`config.mk`:
```
export PLATFORM = ihp-sg13g2
export DESIGN_NAME = mem_pack
export DESIGN_NICKNAME = d
export VERILOG_FILES = /design/src/rtl/mem_pack.sv
export SDC_FILE = /design/constraint.sdc
export NUM_CORES = 1
export LEC_CHECK = 0
export ABC_AREA = 1
export ABC_CLOCK_PERIOD_IN_PS = 1400
export BUFFER_PORTS_ARGS = -buffer_cell sg13g2_buf_2
export CORE_AREA = 20 20 205 245
export DETAILED_ROUTE_END_ITERATION = 7
export DIE_AREA = 0 0 225 265
export PLACE_DENSITY_LB_ADDON = 0.12
export SYNTH_ARGS = -nofsm -noshare
export SYNTH_HDL_FRONTEND = slang
export SYNTH_SLANG_ARGS = --single-unit
export TNS_END_PERCENT = 50
```
`constraint.sdc`:
```
create_clock -name clk -period 1.4 [get_ports clk]
set_clock_uncertainty 0.1 [all_clocks]
set_input_delay 0.28 -clock clk [delete_from_list [all_inputs] [get_ports clk]]
set_output_delay 0.28 -clock clk [all_outputs]
set_load 0.01 [all_outputs]
```
`src/rtl/mem_pack.sv`:
```
// Word-in / byte-out scratch memory: a LANES-byte word is serialised into byte storage one lane per cycle.
// Byte reads have one-cycle latency and are flagged as errors when they hit an unwritten or out-of-range word.
module mem_pack #(
  parameter int LANES   = 4,
  parameter int DEPTH   = 4,
  parameter int WORD_AW = (DEPTH > 1) ? $clog2(DEPTH) : 1,
  parameter int BYTE_AW = (LANES * DEPTH > 1) ? $clog2(LANES * DEPTH) : 1
) (
  input  logic                 clk,
  input  logic                 rst,
  input  logic                 wr,
  input  logic [WORD_AW-1:0]   wr_addr,
  input  logic [8*LANES-1:0]   Indata,
  output logic                 wr_ready,
  output logic                 done,
  output logic [DEPTH-1:0]     word_valid,
  input  logic                 rd,
  input  logic [BYTE_AW-1:0]   addr,
  output logic [7:0]           Dataout,
  output logic                 valid,
  output logic                 rd_err
);

  localparam int CNT_W  = $clog2(LANES);
  localparam int NBYTES = LANES * DEPTH;

  typedef enum logic {IDLE, WRITE} state_t;

  state_t               state_q, state_d;
  logic [CNT_W-1:0]     cnt_q, cnt_d;
  logic [WORD_AW-1:0]   wa_q, wa_d;
  logic [8*LANES-1:0]   data_q, data_d;
  logic                 done_q, done_d;
  logic [DEPTH-1:0]     word_valid_q, word_valid_d;
  logic [7:0]           dataout_q, dataout_d;
  logic                 valid_q, valid_d;
  logic                 rd_err_q, rd_err_d;

  logic [7:0]           mem_q [NBYTES];
  logic                 mem_we;
  logic                 wa_in_range;
  logic [BYTE_AW-1:0]   wr_byte;
  logic                 word_ok;

  assign wa_in_range = int'(wa_q) < DEPTH;
  assign wr_byte     = BYTE_AW'(int'(wa_q) * LANES + int'(cnt_q));

  always_comb begin
    state_d      = state_q;
    cnt_d        = cnt_q;
    wa_d         = wa_q;
    data_d       = data_q;
    done_d       = 1'b0;
    word_valid_d = word_valid_q;
    mem_we       = 1'b0;
    dataout_d    = dataout_q;
    valid_d      = 1'b0;
    rd_err_d     = 1'b0;
    word_ok      = 1'b0;

    case (state_q)
      IDLE: begin
        if (wr) begin
          state_d = WRITE;
          cnt_d   = '0;
          wa_d    = wr_addr;
          data_d  = Indata;
        end
      end
      WRITE: begin
        // The latched word is shifted so the current lane always sits in the low byte.
        mem_we = wa_in_range;
        data_d = data_q >> 8;
        cnt_d  = cnt_q + CNT_W'(1);
        if (int'(cnt_q) == LANES - 1) begin
          state_d = IDLE;
          done_d  = 1'b1;
          for (int w = 0; w < DEPTH; w++) begin
            if (wa_in_range && int'(wa_q) == w) word_valid_d[w] = 1'b1;
          end
        end
      end
      default: state_d = IDLE;
    endcase

    // Out-of-range addresses map past the last word, so word_ok stays low for them.
    for (int w = 0; w < DEPTH; w++) begin
      if (int'(addr) / LANES == w) word_ok = word_valid_q[w];
    end

    if (rd) begin
      valid_d = 1'b1;
      if (word_ok) begin
        dataout_d = mem_q[addr];
        rd_err_d  = 1'b0;
      end else begin
        dataout_d = 8'h00;
        rd_err_d  = 1'b1;
      end
    end
  end

  always_ff @(posedge clk) begin
    if (!rst) begin
      state_q      <= IDLE;
      cnt_q        <= '0;
      done_q       <= 1'b0;
      word_valid_q <= '0;
      dataout_q    <= 8'h00;
      valid_q      <= 1'b0;
      rd_err_q     <= 1'b0;
    end else begin
      state_q      <= state_d;
      cnt_q        <= cnt_d;
      wa_q         <= wa_d;
      data_q       <= data_d;
      done_q       <= done_d;
      word_valid_q <= word_valid_d;
      dataout_q    <= dataout_d;
      valid_q      <= valid_d;
      rd_err_q     <= rd_err_d;
    end
  end

  // Storage is never cleared; a reset edge also suppresses the in-flight lane write.
  always_ff @(posedge clk) begin
    if (rst && mem_we) mem_q[wr_byte] <= data_q[7:0];
  end

  assign wr_ready   = (state_q == IDLE);
  assign done       = done_q;
  assign word_valid = word_valid_q;
  assign Dataout    = dataout_q;
  assign valid      = valid_q;
  assign rd_err     = rd_err_q;

endmodule
```
======== After elaboration in Yosys (flattened, before gate mapping) ========
Memories as Yosys holds them, arrays and structs flattened.
Cells that the tools add are included.
word-level totals
  bits in writable memories ............... 128
  memories kept ........................... 1
  register bits after elaboration ......... 52
  latch bits .............................. 0
  word-level logic and storage cells ...... 53
  bits of input ports ..................... 42
  output and inout port bits .............. 16
  ROM bits ................................ 0
operators by class
  eq/ne operators ......................... 8
  divide/modulo/power cells ............... 0
  multiply operators ...................... 0
  shift operators ......................... 0
  $lt $le $gt $ge ......................... 0
  multiplexer cells ....................... 18
  bitwise gates (word level) .............. 1
  add/sub/neg operators ................... 2
  reduce and logical (&&, ||, !) cells .... 11
memories
  name   depth  width  read ports  clocked after Yosys merged registers in  write ports  RTL line  source
  mem_q  16     8      1           0                                        1            39        logic [7:0] mem_q [NBYTES];
operator list
  kind                                                             count
  32-bit one-hot mux with 2 select lines                           1
  32-bit zero test                                                 1
  32-bit 2-to-1 mux                                                1
  3-bit AND reduction                                              5
  1-bit 2-to-1 mux                                                 12
  2-bit == test, second input constant                             4
  8-bit 2-to-1 mux                                                 1
  2-bit by 1-bit == test with 1-bit output, second input constant  3
  2-bit AND reduction                                              3
  4-bit by 2-bit adder with 4-bit output                           1
  2-bit one-hot mux with 2 select lines                            1
  2-bit by 1-bit adder with 2-bit output, second input constant    1
  2-bit zero test                                                  1
  2-bit 2-to-1 mux                                                 1
  2-bit inequality test, second input constant                     1
  1-bit one-hot mux with 2 select lines                            1
  1-bit logical AND                                                1
  1-bit inverter                                                   1

======== Logic depth before layout (Yosys ltp) ========
Gate-level depths: netlist of the first run.
  word-level depth ........................ 6
  gate-level depth with buffers ........... 13
  depth with buffers taken out ............ 10

======== Worst setup path after synthesis of the first run ========
OpenSTA, ideal clock, no wires.
  kind .................................... input -> register
  start ................................... input addr[0]
  end ..................................... register dataout_q[2], in the netlist Dataout[2]
  path slack .............................. 202 ps
  path buffers ............................ 3
  setup time .............................. 118 ps
  cell stages on the path ................. 13
  data required time ...................... 1,182 ps
  arrival time ............................ 980 ps
  cells stage by stage .................... buf_4 inv_1 buf_8 buf_4 nand2_1 nand3_1 nand2_1 nand2_1 nand2_1 nor2_1 nor2b_1 nor2b_1 nor2b_1
on the way
  longest elaborated chain between the ends .. 2
RTL lines
  item                  RTL line  source
  from (decl)           18        input logic [BYTE_AW-1:0] addr,
  memory 16 x 8 bit     n/a
  8-bit 2-to-1 mux      93        if (word_ok) begin
  to (signal assigned)  119       dataout_q <= dataout_d;
  to (decl)             35        logic [7:0] dataout_q, dataout_d;
Every way passes these cells.
A chain may end at the register's enable or synchronous reset.

======== Final worst setup path of the first run ========
  start ................................... register cnt_q[0]
  end ..................................... memory mem_q[11][7]
on the way
  longest elaborated chain between the ends .. 1
RTL lines
  item                                    RTL line  source
  from (decl)                             30        logic [CNT_W-1:0] cnt_q, cnt_d;
  from (signal assigned)                  114       cnt_q <= cnt_d;
  4-bit by 2-bit adder with 4-bit output  46        assign wr_byte = BYTE_AW'(int'(wa_q) * LANES + int'(cnt_q));
  to (decl)                               39
Every way passes these cells.

==> run_results.csv, run 1 <==
group,metric,value,unit
run_status,status,"complete, but fails checks",
run_status,failed_checks,"max-fanout violations",
cells_and_area,antennaDiodeCount,0,
setup_path,critPathLaunch,"cnt_q[0]",
sta,tightestPinTransition,0.292,ns
drt,viasPerCell,5.11,
power,power_frac_clock,0.334,
die,start_util,0.400,
power,netSwitchingFraction,0.195,
power,p_comb_frac,0.109,
yosys,synthCells,1101,
global_routing,antenna_found_initial,0,
global_routing,grt_max_degree,17,
drt,route.detailed.drc,0,
place,globalplace.congestion,0.524,
cells_and_area,finalNonFillerCells,1480,
drt,drt_iter0_drc,279,
yosys,avgSynthCellArea,14.7,µm²
run,max-cap-violations,0,
cells_and_area,nets,1512,
die,die_y,265,µm
setup_path,critical_path.max_fanout,8,
clock_network,cts-root-buf,"buf_8",
drt,vias,7569,
sta,drv_slew,0,
power,p_int,12300,µW
yosys,yosysWarnings,1,
clock_network,cts.sinks,180,
drt,wl_metal2,18200,µm
sta,drv_fanout,1,
worst_hold_path,hp-class,"in -> reg",
sta,fmax,779,MHz
die,rows,58,
clock_network,cts_tree,"done",
die,num_tap_cells,0,
setup_path,rr_startpoint,"cnt_q[0]",
drt,post_drt_wl_per_cell,22.4,µm
cells_and_area,drive_gt1_frac,0.122,
power,p_per_area,745,nW/µm²
setup_path,worstPathRequired,1.54,ns
sta,hold_viol_final,0,
yosys,yosysSeqAreaShare,0.544,
yosys,ys_types,21,
sta,fin_crit_sh,0.917,
worst_hold_path,hold_start,"Indata[3]",
die,dieArea,59600,µm²
die,io_pins,58,
global_routing,grt_pass1_vias,7831,
global_routing,overflow,0,
drt,postRouteAntennaNets,0,
place,hpwl,25900,µm
drt,dr.pass1.iters,4,
sta,tns,0,ns
place,dpl-instance-area,18600,µm²
clock_network,clk_latency,0.38,ns
sta,grt_setup_unrepaired,"false",
clock_network,clk_path_buf_depth,3,
power,total_leakage_power,1.35,µW
sta,min_period,1.28,ns
place,portBuffers,57,
setup_path,critPathLaunchType,"flop",
yosys,syn_area,16200,µm²
clock_network,clkTransAtPathRegs,0.03,ns
clock_network,cts-buffers-inserted,49,
power,ir_drop,13.4,mV
setup_path,worstPathArrival,1.42,ns
sta,finalSetupViolCount,0,
sta,holdWs,0.0575,ns
place,dpl.cell_count,1403,
drt,routed_wl,33200,µm
drt,dr_wl_metal4,1070,µm
yosys,ys_seq_elements,180,
clock_network,h-tree-depth,5,
sta,slew_headroom,0.884,
die,coreArea,40500,µm²
power,switchingPower,2970,µW
cells_and_area,areaGrowthSynthToFinish,26.1,%
power,seq_power_share,0.557,
die,chipWidth,225,µm
global_routing,gr-usage-all-layers,0.0762,
setup_path,end_kind,"flop",
drt,wl_metal3,13900,µm
cells_and_area,stdcell_area,20400,µm²
global_routing,grt_pass1_wl,51600,µm
setup_path,worstSetupPathType,"reg -> reg",
setup_path,ff2ff_setup_slack,0.12,ns
-- power by group through the flow --
stage          logic [µW]  clock network (µW)  registers [µW]
2_1_floorplan        1120                   0            8440
3_3_place_gp         1620                   0            8540
3_5_place_dp         1640                   0            8550
4_1_cts              1670                5170            8490
5_1_grt              1920                5400            8550
6_report             1660                5090            8480
-- synth_stat cells, drive strengths merged --
cell type  instances  share of area
dfrbpq           180           0.54
nand3             49          0.027
tiehi              1        0.00045
nand2            341           0.16
o21ai            162          0.091
a21o               8         0.0063
a21oi             34          0.019
nor2b             32          0.018
nor2              57          0.026
inv              116          0.039
buf               60          0.036
nand2b            55          0.031
nor3               5         0.0046
a221oi             1        0.00090
-- logic make-up after synthesis --
family | synth area share
AO/OA/AOI/OAI | 0.117
AND/OR/NAND/NOR | 0.263
flip-flops | 0.544
buffers and inverters | 0.0752
other | 0.000448
-- critical path, stage by stage, from the launching register on --
cell      delay [ns]
dfrbpq_1        0.23
inv_1           0.12
nor3_2          0.24
nand2_2         0.10
buf_4           0.11
buf_1           0.14
o21ai_1         0.10
-- metrics by stage --
stage	util	total power [µW]	setup slack, ns
final	0.504	15200	0.116
after global routing	0.504	15900	0.00497
after CTS	0.503	15300	0.00840
after detailed placement	0.460	10200	-0.0817
after global placement	0.460	10200	-0.0604
after floorplan	-	9560	0.202
-- area by class of cell --
cell class              count  area [µm²]
repair buffers            199        1940
inverters                 116         635
clock inverters            12        65.3
fillers                  2437       20100
tie cells                 180        1310
flip-flops and latches    180        8820
clock buffers              49        1500
multi-input cells         744        6160
-- timing repair --
action,4_1_cts,5_1_grt
gates resized for setup,0,2
setup buffers,0,4
setup endpoints to repair,0,24
hold endpoints to repair,13,0
hold buffers,12,0
-- path summary, 6_finish.rpt --
kind,to,depth (start not counted)
setup reg to reg,mem_q[11][7],6
hold / removal,data_q[3],4
setup / recovery,mem_q[11][7],6
hold reg to reg,mem_q[5][5],2
-- routing by layer --
metal / part of all wire / vias to the layer above / GRT usage
Metal5: 0 / - / 0
Metal1: - / 4165 / -
Metal3: 0.42 / 95 / 0.116
Metal4: 0.032 / 0 / 0.00178
Metal2: 0.55 / 3309 / 0.197
-- layout by cell type, fill, tap and decap left out, types with 44 or more instances in the layout --
| master | instances |
|---|---|
| nor2_1 | 54 |
| dfrbpq_1 | 179 |
| nand2_1 | 324 |
| buf_8 | 44 |
| nand2b_1 | 55 |
| nand3_1 | 49 |
| inv_1 | 126 |
| tiehi | 180 |
| o21ai_1 | 162 |
| buf_1 | 83 |
| buf_2 | 86 |
-- flip-flops by register name, indices dropped and copies added (netlist names) --
name,cells
mem_q,128
data_q,32
Dataout,8
word_valid,4
cnt_q,2
wa_q,2
done,1
rd_err,1
state_q,1
valid,1
No activity file was read; power rests on OpenSTA's default activity.
==> run 2: changes to the inputs <==
Settings changed: ABC_CLOCK_PERIOD_IN_PS 1400 to 1300, GPL_ROUTABILITY_DRIVEN set to 0.
Clock period 1.4 ns to 1.3 ns, I/O delays scaled along.
==> run_results.csv, run 2 (same netlist as run 1, synthesis figures left out) <==
group,metric,value,unit
die,coreArea,40500,µm²
cells_and_area,nFillCells,2431,
drt,routed_wl,33900,µm
cells_and_area,finalNonFillerCells,1496,
clock_network,clk_path_buf_depth,3,
place,portBuffers,57,
clock_network,cts-root-buf,"buf_8",
drt,dr.pass1.iters,4,
sta,hold_viol_final,0,
global_routing,grt_max_degree,17,
cells_and_area,regArea,8820,µm²
cells_and_area,stdcell_area,20800,µm²
sta,drv_fanout,1,
sta,slew_headroom,0.896,
setup_path,end_kind,"flop",
setup_path,cpMaxStageDelayCell,"dfrbpq_2",
cells_and_area,nets,1528,
die,rows,58,
die,num_tap_cells,0,
sta,finalSetupViolCount,0,
place,dpl-instance-area,18900,µm²
clock_network,clkTransAtPathRegs,0.03,ns
sta,min_period,1.23,ns
setup_path,crit_chain,"buf_1, nand2_2, nor3_2, buf_2, nand2_2, buf_4, o21ai_1",
cells_and_area,largest_register_ffs,128,
place,dpl.cell_count,1413,
sta,tightestPinTransition,0.261,ns
drt,post_drt_wl_per_cell,22.7,µm
sta,fin_crit_sh,0.944,
clock_network,h-tree-depth,5,
place,hpwl,26900,µm
setup_path,ff2ff_setup_slack,0.07,ns
sta,fmax,815,MHz
setup_path,critical_path.max_fanout,8,
die,io_pins,58,
setup_path,crit_buf_inv,3,
drt,postRouteAntennaNets,0,
worst_hold_path,hp-class,"in -> reg",
run_status,status,"complete, but fails checks",
cells_and_area,drive_gt1_frac,0.141,
cells_and_area,utilization,0.514,
setup_path,crit_family,"simple AND/OR/NAND/NOR gates",
global_routing,overflow,0,
sta,grt_setup_unrepaired,"true",
global_routing,grt_pass1_wl,52100,µm
clock_network,cts_tree,"done",
setup_path,worst_path_most_repeated_cell,"nand2_2",
clock_network,clk_latency,0.38,ns
drt,viasPerCell,5.18,
setup_path,crit_path_max_incr_delay,0.20,ns
cells_and_area,layout_commonest_cell,"nand2_1",
setup_path,worstSetupPathType,"reg -> reg",
drt,route.detailed.drc,0,
cells_and_area,multi_input_area,6160,µm²
die,chipWidth,225,µm
cells_and_area,areaGrowthSynthToFinish,28.6,%
clock_network,cts.sinks,180,
power,total_leakage_power,1.33,µW
run,max-cap-violations,0,
cells_and_area,antennaDiodeCount,0,
setup_path,worstPathArrival,1.37,ns
sta,drv_slew,0,
drt,drt_iter0_drc,342,
setup_path,critPathLaunchType,"flop",
clock_network,cts-buffers-inserted,49,
die,die_y,265,µm
cells_and_area,layout_common_cells,"324 x nand2_1, 180 x tiehi, 179 x dfrbpq_1",
cells_and_area,top_register,"mem_q",
global_routing,antenna_found_initial,0,
global_routing,gr-usage-all-layers,0.0774,
die,dieArea,59600,µm²
die,start_util,0.400,
setup_path,worstPathRequired,1.44,ns
power,ir_drop,10.5,mV
drt,vias,7749,
power,p_per_area,792,nW/µm²
global_routing,grt_pass1_vias,7984,
run_status,failed_checks,"max-fanout violations",
## run 2: cell count changes in the layout (fill, tap and decap cells not counted)
cell    before  now
buf_1       83   68
buf_16      16   17
buf_2       86   95
buf_4        7   19
buf_8       44   53
inv_2        2    1
inv_4        0    1
## run 2: worst reg2reg max path, stage by stage, from the launching register on
cell	delay (ns)
dfrbpq_2	0.20
buf_1	0.09
nand2_2	0.10
nor3_2	0.15
buf_2	0.13
nand2_2	0.11
buf_4	0.13
o21ai_1	0.09
## run 2: final timing paths
path | from | to | depth (start not counted)
hold / removal | Indata[23] | data_q[23] | 5
hold reg to reg | mem_q[15][7] | mem_q[15][7] | 2
setup reg to reg | state_q | mem_q[8][0] | 7
setup / recovery | state_q | mem_q[8][0] | 7
## run 2: power breakdown
part           internal [µW]  switching [µW]
clock                   3680            1790
sequential              8820             338
combinational            760            1120
total                  13300            3240
## run 2: layer usage
metal | share of wire | GRT usage | vias to the layer above | wire (µm)
Metal5 | 0 | 0 | - | 0
Metal4 | 0.032 | 0.00149 | 0 | 1080
Metal3 | 0.42 | 0.118 | 136 | 14200
Metal2 | 0.55 | 0.200 | 3411 | 18600
Metal1 | - | - | 4202 | -
## run 2: stage by stage
| stage | power [µW] | setup TNS [ns] | setup WS (ns) | hold slack [ns] |
|---|---|---|---|---|
| 4_1_cts | 16600 | 0 | 0.0198 | 0.0246 |
| 5_1_grt | 17200 | -0.00384 | -0.00384 | 0.0256 |
| 3_5_place_dp | 11100 | -0.930 | -0.124 | 0.178 |
| 6_report | 16500 | 0 | 0.0729 | 0.0471 |
| 2_1_floorplan | 10300 | 0 | 0.122 | 0.166 |
| 3_3_place_gp | 11000 | -0.882 | -0.119 | 0.175 |
## run 2: repair_timing
action / 4_1_cts / 5_1_grt
pin swaps: 0 / 1
resized for setup: 3 / 11
setup endpoints to repair: 1 / 41
setup buffers: 2 / 8
hold endpoints to repair: 12 / 0
hold buffers: 12 / 0
## run 2: cell type report
class | instances | area share
multi-input combinational | 744 | 0.296
inverter | 116 | 0.0306
clock buffer | 49 | 0.0722
timing repair buffer | 215 | 0.112
tie | 180 | 0.0627
sequential | 180 | 0.423
clock inverter | 12 | 0.00313
==> run 3: changes to the inputs <==
Settings changed: BUFFER_PORTS_ARGS -buffer_cell sg13g2_buf_2 to -buffer_cell sg13g2_buf_4.
==> run_results.csv, run 3 (same netlist as run 1, synthesis figures left out) <==
group,metric,value,unit
sta,tightestPinTransition,0.298,ns
sta,drv_fanout,1,
power,total_leakage_power,1.32,µW
power,ir_drop,34.0,mV
global_routing,gr-usage-all-layers,0.0765,
drt,dr.pass1.iters,4,
setup_path,worstPathArrival,1.38,ns
power,power,16500,µW
sta,drv_slew,0,
worst_hold_path,hp-class,"in -> reg",
drt,viasPerCell,5.17,
run_status,failed_checks,"max-fanout violations",
cells_and_area,nets,1526,
setup_path,end_kind,"flop",
clock_network,clk_latency,0.38,ns
global_routing,grt_max_degree,17,
global_routing,antenna_found_initial,0,
worst_hold_path,hold_start,"Indata[3]",
cells_and_area,layout_common_cells,"324 x nand2_1, 180 x tiehi, 177 x dfrbpq_1",
run_status,status,"complete, but fails checks",
place,place_ws,-0.0923,ns
clock_network,h-tree-depth,5,
die,start_util,0.400,
drt,vias,7721,
cells_and_area,antennaDiodeCount,0,
worst_hold_path,min_to,"data_q[3]",
sta,timing.final.ws_setup,0.0669,ns
sta,finalSetupViolCount,0,
clock_network,cts-buffers-inserted,49,
setup_path,rr_startpoint,"state_q",
drt,post_drt_wl_per_cell,22.4,µm
clock_network,cts-root-buf,"buf_8",
cells_and_area,layout_commonest_cell,"nand2_1",
clock_network,clk_path_buf_depth,3,
setup_path,rr_worst_depth,7,
die,chipWidth,225,µm
drt,drt_iter0_drc,409,
cells_and_area,drive_gt1_frac,0.140,
global_routing,grt_pass1_vias,8008,
power,switchingPower,3180,µW
die,dieArea,59600,µm²
place,portBuffers,57,
setup_path,worstPathRequired,1.44,ns
sta,fmax,811,MHz
die,coreArea,40500,µm²
global_routing,overflow,0,
sta,grt_setup_unrepaired,"false",
cells_and_area,top_register,"mem_q",
drt,routed_wl,33400,µm
global_routing,grt_pass1_wl,51800,µm
power,p_int,13300,µW
drt,route.detailed.drc,0,
power,p_comb_frac,0.112,
cells_and_area,stdcell_area,21100,µm²
power,p_per_area,781,nW/µm²
power,seq_power_share,0.556,
die,io_pins,58,
place,hpwl,26100,µm
setup_path,critical_path.max_fanout,4,
drt,postRouteAntennaNets,0,
power,netSwitchingFraction,0.193,
setup_path,worstSetupPathType,"reg -> reg",
sta,hold_viol_final,0,
cells_and_area,utilization,0.520,
sta,fin_crit_sh,0.949,
die,die_y,265,µm
place,dpl-instance-area,19200,µm²
run,max-cap-violations,0,
power,power_frac_clock,0.332,
clock_network,cts_tree,"done",
setup_path,critPathLaunchType,"flop",
sta,tns,0,ns
sta,min_period,1.23,ns
setup_path,ff2ff_setup_slack,0.07,ns
cells_and_area,largest_register_ffs,128,
setup_path,critPathLaunch,"state_q",
clock_network,clkTransAtPathRegs,0.03,ns
worst_hold_path,worstHoldPathCells,4,
setup_path,rr_endpoint,"mem_q[7][1]",
die,rows,58,
die,num_tap_cells,0,
cells_and_area,areaGrowthSynthToFinish,30.0,%
sta,slew_headroom,0.881,
clock_network,cts.sinks,180,
## run 3: cell count changes in the layout (fill, tap and decap cells not counted), sizes merged
cell	previous run	this run
buf	252	249
dlygate4sd3	12	13
## run 3: worst max path at each step
stage,end,slack (ns)
after floorplan,Dataout[2],0.12
after global placement,Dataout[3],-0.10
after detailed placement,Dataout[3],-0.09
after CTS,wr_ready,0.008
after global routing,mem_q[7][1],0.0007
final,mem_q[7][1],0.07
## run 3: area by class of cell
cell class,instances,area (µm²)
inverter,116,642
fill,2429,19500
timing repair buffer,213,2560
multi-input combinational,744,6160
sequential,180,8820
clock inverter,12,65.3
clock buffer,49,1500
tie,180,1310
## run 3: timing repair
item	CTS	global route
setup buffers	0	5
hold buffers	12	1
resized for setup	3	6
endpoints found under the setup margin	1	20
pin swaps	0	2
hold endpoints to repair	13	1
## run 3: metal layers
layer,wire length [µm],up-vias,global-route usage
Metal1,-,4196,-
Metal2,18000,3399,0.196
Metal3,14400,124,0.119
Metal4,1010,2,0.000446
Metal5,12,-,0
## run 3: power groups by stage
stage	registers, µW	clock network [µW]	logic, µW
after floorplan	9090	0	1210
after global placement	9210	0	1800
after detailed placement	9220	0	1820
after CTS	9160	5560	1860
after global routing	9230	5820	2120
final	9140	5460	1850
## run 3: critical path, stage by stage, from the launching register on
cell and delay (ns):
dfrbpq_2 0.21, nand2_2 0.08, nor3_2 0.15, buf_8 0.12, nand2_2 0.12, buf_4 0.12, buf_1 0.10, o21ai_1 0.11
## run 3: per-stage QoR
step                      hold WS (ns)  std cells
after floorplan                  0.166       1280
after detailed placement         0.179       1415
after CTS                       0.0104       1488
after global routing          0.000642       1494
after global placement           0.175       1413
final                           0.0419       1494
